--- src/rtl/seq_det_param.sv ---
// Parametrised W-bit, LEN-symbol pattern detector with Mealy (z) and registered (zq) match outputs.
// Optional saturating match counter enabled by defining SEQ_DET_PARAM_CNT_EN.
module seq_det_param #(
  parameter int W     = 2,
  parameter int LEN   = 3,
  parameter logic [W*LEN-1:0] PATTERN = 6'b01_11_10,
  parameter int CNT_W = 8
) (
  input  logic             cp,
  input  logic             rst,
  input  logic             en,
  input  logic [W-1:0]     x,
  input  logic             ovl,
  output logic             z,
  output logic             zq,
  output logic [CNT_W-1:0] cnt
);

  localparam int HW = W*(LEN-1);
  localparam int FW = $clog2(LEN);
  localparam logic [FW-1:0] FILL_MAX = FW'(LEN-1);

  function automatic logic [FW-1:0] fill_sat_inc(input logic [FW-1:0] f);
    return (f == FILL_MAX) ? f : f + FW'(1);
  endfunction

  function automatic logic [CNT_W-1:0] cnt_sat_inc(input logic [CNT_W-1:0] c);
    return (c == {CNT_W{1'b1}}) ? c : c + CNT_W'(1);
  endfunction

  logic [HW-1:0]   hist, hist_nxt;
  logic [FW-1:0]   fill, fill_nxt;
  logic [HW+W-1:0] window;
  logic            z_p1;

  // Stage 0: match decision and next history/fill, combinational from state and x
  always_comb begin
    window   = {hist, x};
    z        = en && (fill == FILL_MAX) && (window == PATTERN);
    hist_nxt = hist;
    fill_nxt = fill;
    if (en) begin
      hist_nxt = window[HW-1:0];
      if (z && !ovl)
        fill_nxt = '0;
      else
        fill_nxt = fill_sat_inc(fill);
    end
  end

  // Stage 1: state and registered match
  always_ff @(posedge cp) begin
    if (rst) begin
      hist <= '0;
      fill <= '0;
      z_p1 <= 1'b0;
    end else begin
      hist <= hist_nxt;
      fill <= fill_nxt;
      z_p1 <= z;
    end
  end

  assign zq = z_p1;

`ifdef SEQ_DET_PARAM_CNT_EN
  logic [CNT_W-1:0] cnt_p1;

  always_ff @(posedge cp) begin
    if (rst)
      cnt_p1 <= '0;
    else if (z)
      cnt_p1 <= cnt_sat_inc(cnt_p1);
  end

  assign cnt = cnt_p1;
`else
  assign cnt = '0;
`endif

endmodule

--- config.mk ---
export PLATFORM = asap7
export DESIGN_NAME = seq_det_param
export DESIGN_NICKNAME = d
export VERILOG_FILES = /design/src/rtl/seq_det_param.sv
export SDC_FILE = /design/constraint.sdc
export NUM_CORES = 1
export LEC_CHECK = 0
export BUFFER_PORTS_ARGS = -buffer_cell BUFx2_ASAP7_75t_R
export CORE_AREA = 2.5 2.5 6.6 6.8
export CORNER = BC
export CTS_CLUSTER_SIZE = 25
export DETAILED_ROUTE_END_ITERATION = 16
export DIE_AREA = 0 0 9.1 9.3
export SKIP_CTS_REPAIR_TIMING = 1
export SLEW_MARGIN = 20
export SYNTH_ARGS = -nofsm -noshare
export SYNTH_HDL_FRONTEND = slang
export SYNTH_SLANG_ARGS = --single-unit
--- constraint.sdc ---
# times in ps, capacitances in fF
create_clock -name cp -period 200 [get_ports cp]
set_input_delay 60 -clock cp [delete_from_list [all_inputs] [get_ports cp]]
set_output_delay 60 -clock cp [all_outputs]
set_load 1 [all_outputs]
==> results of run 1 <==
-- kinds of logic (layout without fill, tap and decap cells) --
logic type,Yosys count,count (layout),synth area share
other cells,1,8,0.007958
flops,7,7,0.3714
simple gates,15,15,0.2759
compound gates,7,7,0.1459
buf+inv,17,24,0.1989
-- registers in the layout, indices dropped and copies added (netlist names) --
signal	count
zq	1
hist	4
fill	2
-- cell usage in the layout (no fill, tap or decap) --
| cell type | instances |
|---|---|
| AND2x2 | 1 |
| AND2x4 | 1 |
| AND3x1 | 3 |
| AND3x4 | 1 |
| AND4x1 | 2 |
| AO32x1 | 1 |
| BUFx2 | 10 |
| BUFx3 | 5 |
| BUFx6f | 1 |
| DFFHQNx1 | 7 |
| INVx1 | 7 |
| INVx2 | 1 |
| NAND2x1 | 5 |
| NOR2x1 | 1 |
| OA211x2 | 4 |
| OA21x2 | 1 |
| OAI21x1 | 1 |
| OR3x1 | 1 |
| TIELOx1 | 8 |
-- worst paths after layout --
| kind | to | cells past startpoint |
|---|---|---|
| setup reg to reg | zq | 5 |
| setup / recovery | z | 4 |
| hold reg to reg | hist[2] | 2 |
| hold / removal | hist[2] | 2 |
-- cell type report --
cell class	count	area [um^2]	share of cell area
repair buffers	12	1.021	0.1406
clock buffers	4	0.2916	0.04016
multi-input cells	22	2.318	0.3193
inverters	8	0.3645	0.05020
flip-flops and latches	7	2.041	0.2811
tie cells	8	0.3499	0.04819
well taps	30	0.8748	0.1205
-- worst register-to-register path, stage by stage, from the launching register on --
cell      delay (ps)
DFFHQNx1          46
INVx1             13
AND4x1            24
AND3x4            21
BUFx3             13
AND2x4            12
-- power groups by stage --
stage	registers (uW)	clock network, uW	logic (uW)
2_1_floorplan	66.8	0	22.9
3_3_place_gp	66.0	0	26.2
3_5_place_dp	66.1	0	26.3
4_1_cts	64.6	47.2	26.3
5_1_grt	64.8	49.8	27.9
6_report	64.6	46.4	26.5
-- metal layers --
layer	GRT usage	wire length [um]	vias up
M1	-	-	164
M2	0.03230	44	172
M3	0.02145	34	24
M4	0.01439	19	12
M5	0.01482	10	0
M6	0	0	0
M7	0	0	-
-- through the flow --
stage	hold WS (ps)	worst slack, ps	std cells
6_report	51.99	-2.653	91
2_1_floorplan	50.24	24.01	54
3_3_place_gp	51.57	-1.745	86
4_1_cts	52.16	-6.675	90
3_5_place_dp	51.70	-1.672	86
5_1_grt	53.85	-8.674	91
==> impl_metrics.toml, run 1 <==
[die]
die_w_um = 9.100
die_h_um = 9.300
die_area_um2 = 84.63
fp-row-count = 15
start_util = 0.3351
core_area_um2 = 16.40
ioPinCount = 16

[detailed_routing]
drtIter0Drc = 24
drt-wirelength-per-cell_um = 1.198
postRouteAntennaNets = 0
dr.pass1.iters = 2
via_count = 372
drcViolationCount = 0
wl_um = 109
via_per_inst = 4.088

[placement]
hpwl_um = 92.80
placed_cell_area_um2 = 6.809
io_buffer_count = 7
gp_congestion = 0.4647

[synth]
synth_common_cells = "BUFx2 (8), DFFHQNx1 (7), INVx1 (7), NAND2x1 (5), OA211x2 (4)"
synth.most_common_cell = "BUFx2"
yosysWarningCount = 1
async_flop_share = 0
synth-seq-area-share = 0.3714
ys_seq_elements = 7
yosys.area.top_type = "DFFHQNx1"
synthDistinctLibCells = 18
synth_area_leaders = "DFFHQNx1 (37%), BUFx2 (11%), OA211x2 (8.5%), NAND2x1 (8.0%), INVx1 (5.6%)"
synthCells = 47
synthFlopType = "DFFHQNx1"
syn_area_um2 = 5.497
synth_top_cell_area_share = 0.3714
syn_avg_cell_area_um2 = 0.1170

[setup_path]
startpoint = "fill[1]"
crit_type = "reg2out"
rr_startpoint = "fill[1]"
worstPathArrival_ps = 143
worstPathRequired_ps = 140
worstPathMaxFanout = 4
ff2ff_setup_slack_ps = 65
crit_slowest_cell = "DFFHQNx1"
critical-path-top-delay-family = "flip-flops"
slowest_delay_ps = 46
crit_path_end_kind = "output pin"
crit_chain = "INVx1 > AND4x1 > AND3x4 > BUFx6f"
crit_buf_inv = 2
startpoint_type = "register"

[timing]
maxSlewViolCount = 0
relSlewSlack = 0.8848
fin_crit_sh = 1.013
fmax_mhz = 4935
rsz0062_at_grt = "yes"
hold_violations = 0
tns_ps = -2.653
fin_ws_ps = -2.653
fin_crit_ps = 202.7
skew_ps = 1.167
worst_pin_slew_ps = 36.87
finalSetupViolations = 1

[power]
internal_power_uw = 100.2
p_sw_frac = 0.2711
power.total_uw = 137.5
p_sw_uw = 37.26
combPwrFrac = 0.193
powerDensity_nw_per_um2 = 18930
p_leak_uw = 0.004053
seqPwrFrac = 0.470
ir_drop_uv = 2427
pwr-share-clk = 0.338

[final_layout]
syn_to_final_growth_pct = 32.09
antenna_cells = 0
nNetsFinal = 68
fin_area_um2 = 7.261
fillers = 103
fin_util = 0.4427
drive_gt1_frac = 0.4098

[cts]
cts.sinks = 7
clockRootBuffer = "BUFx2"
h-tree-depth = 1
clk_pin_slew_ps = 11
clk_path_buf_depth = 2
cts_tree = "done"
clk_latency_ps = 27
numCtsBuffers = 3

[outcome]
status = "finished, violations left"
violations = "negative setup slack"

[global_routing]
grt_pass1_vias = 359
grt_max_degree = 9
grt_usage = 0.01630
grt_pass1_wl_um = 165
grt.overflow.total = 0

[min_path]
hp-class = "reg2reg"
hold_path_startpoint = "hist[2]"

[flow_run]
maxCapViolCount = 0
No activity file was read; power rests on OpenSTA's default activity.
==> run 2, diff against run 1 <==
clock period = 190 ps   (was 200 ps; I/O delays follow)
==> run 2 against run 1 <==
Net effect:
- the run still ends with negative setup slack unresolved
- critical path depth unchanged
- final cell count rose by 1.1%
- worst hold slack better by 0.25 ps
- critical path type unchanged
- largest power group unchanged
==> impl_metrics.toml, run 2 (synthesis gave the netlist of run 1 again) <==
[outcome]
status = "finished, violations left"
violations = "negative setup slack"

[timing]
hold_violations = 0
finalSetupViolations = 1
tns_ps = -4.740
rsz0062_at_grt = "yes"
fin_crit_sh = 1.025
maxSlewViolCount = 0
worst_pin_slew_ps = 36.19
fin_ws_ps = -4.740
relSlewSlack = 0.8869
fmax_mhz = 5135
skew_ps = 1.188
fin_crit_ps = 194.7
whs_ps = 52.25

[die]
die_area_um2 = 84.63
core_area_um2 = 16.40
die_h_um = 9.300
fp-row-count = 15
start_util = 0.3351
die_w_um = 9.100
ioPinCount = 16

[setup_path]
startpoint_type = "register"
crit_type = "reg2out"
crit_slowest_cell = "DFFHQNx1"
worstPathRequired_ps = 133
crit_buf_inv = 2
crit_chain = "INVx1 > AND4x1 > AND3x4 > BUFx6f"
worstPathMaxFanout = 3
critical-path-top-delay-family = "simple AND/OR/NAND/NOR gates"
slowest_delay_ps = 40
crit_path_end_kind = "output pin"
worstPathArrival_ps = 138

[placement]
dp.cells = 87
placed_cell_area_um2 = 6.896
hpwl_um = 94.80
io_buffer_count = 7
gp_congestion = 0.4564

[detailed_routing]
via_count = 397
drcViolationCount = 0
wl_um = 108
wl_m3_um = 43
m2_length_um = 39
via_per_inst = 4.315
drt-wirelength-per-cell_um = 1.174
drtIter0Drc = 7
postRouteAntennaNets = 0
wl_m4_um = 20
dr.pass1.iters = 3

[global_routing]
grt_usage = 0.01572
grt_pass1_wl_um = 163
grt.overflow.total = 0
grt_pass1_vias = 367
grt_max_degree = 9

[final_layout]
regMostFlops = "hist"
largest_register_ffs = 4
final_common_cell = "BUFx2"
nNetsFinal = 69
antenna_cells = 0
drive_gt1_frac = 0.4194
syn_to_final_growth_pct = 33.68
layout_common_cells = "BUFx2 (10), TIELOx1 (8), INVx1 (7), DFFHQNx1 (7), BUFx3 (6)"
fillers = 97
layout.cells.non_filler = 92
fin_area_um2 = 7.348

[power]
seqPwrFrac = 0.450
ir_drop_uv = 3871
p_sw_frac = 0.2679
combPwrFrac = 0.221
p_leak_uw = 0.004156
powerDensity_nw_per_um2 = 20060
internal_power_uw = 107.9
p_sw_uw = 39.49
pwr-share-clk = 0.329

[cts]
clk_latency_ps = 27
cts.sinks = 7
clk_pin_slew_ps = 11
clk_path_buf_depth = 2
h-tree-depth = 1
cts_tree = "done"
clockRootBuffer = "BUFx2"
numCtsBuffers = 3

[flow_run]
maxCapViolCount = 0

[min_path]
hp-class = "reg2reg"
## run 2: cell types whose count changed in the layout (fill, tap and decap cells not counted)
cell | before | now
BUFx3 | 5 | 6
## run 2: cell type report
| class | instances | area (um^2) | share of cell area |
|---|---|---|---|
| clock buffers | 4 | 0.2916 | 0.03968 |
| multi-input cells | 22 | 2.318 | 0.3155 |
| repair buffers | 13 | 1.108 | 0.1508 |
| inverters | 8 | 0.3645 | 0.04960 |
| flip-flops and latches | 7 | 2.041 | 0.2778 |
| tie cells | 8 | 0.3499 | 0.04762 |
| well taps | 30 | 0.8748 | 0.1190 |
## run 2: final timing paths
| path | start | to | slack, ps | cells after the start |
|---|---|---|---|---|
| max | hist[1] | z | -5 | 4 |
| min | hist[2] | hist[2] | 52 | 2 |
| max reg2reg | hist[0] | zq | 59 | 5 |
| min reg2reg | hist[2] | hist[2] | 52 | 2 |
## run 2: through the flow
step | power [uW] | worst slack [ps] | utilization
finish | 147.4 | -4.740 | 0.4480
global route | 151.9 | -8.338 | 0.4480
CTS | 148.0 | -8.647 | 0.4382
floorplan | 94.48 | 20.01 | -
global placement | 100.1 | -5.682 | 0.4204
detailed placement | 100.4 | -5.720 | 0.4204
## run 2: metal layers
metal,vias up,track usage,share of wire
M4,8,0.01638,0.19
M7,-,0,0
M5,0,0.008604,0.046
M2,199,0.02765,0.36
M1,166,-,-
M3,24,0.02610,0.40
M6,0,0,0
## run 2: power by group through the flow
stage	Combinational [uW]	Sequential, uW	Clock [uW]
detailed placement	32.5	67.9	0
global placement	32.3	67.9	0
finish	32.6	66.3	48.5
global route	34.4	66.5	51.1
floorplan	24.1	70.4	0
CTS	32.6	66.3	49.2
## run 2: worst register-to-register path, delay by kind of cell (launching register included)
| family | cells | stage delay (ps) |
|---|---|---|
| buf+inv | 2 | 24 |
| simple gates | 3 | 61 |
| flops | 1 | 39 |
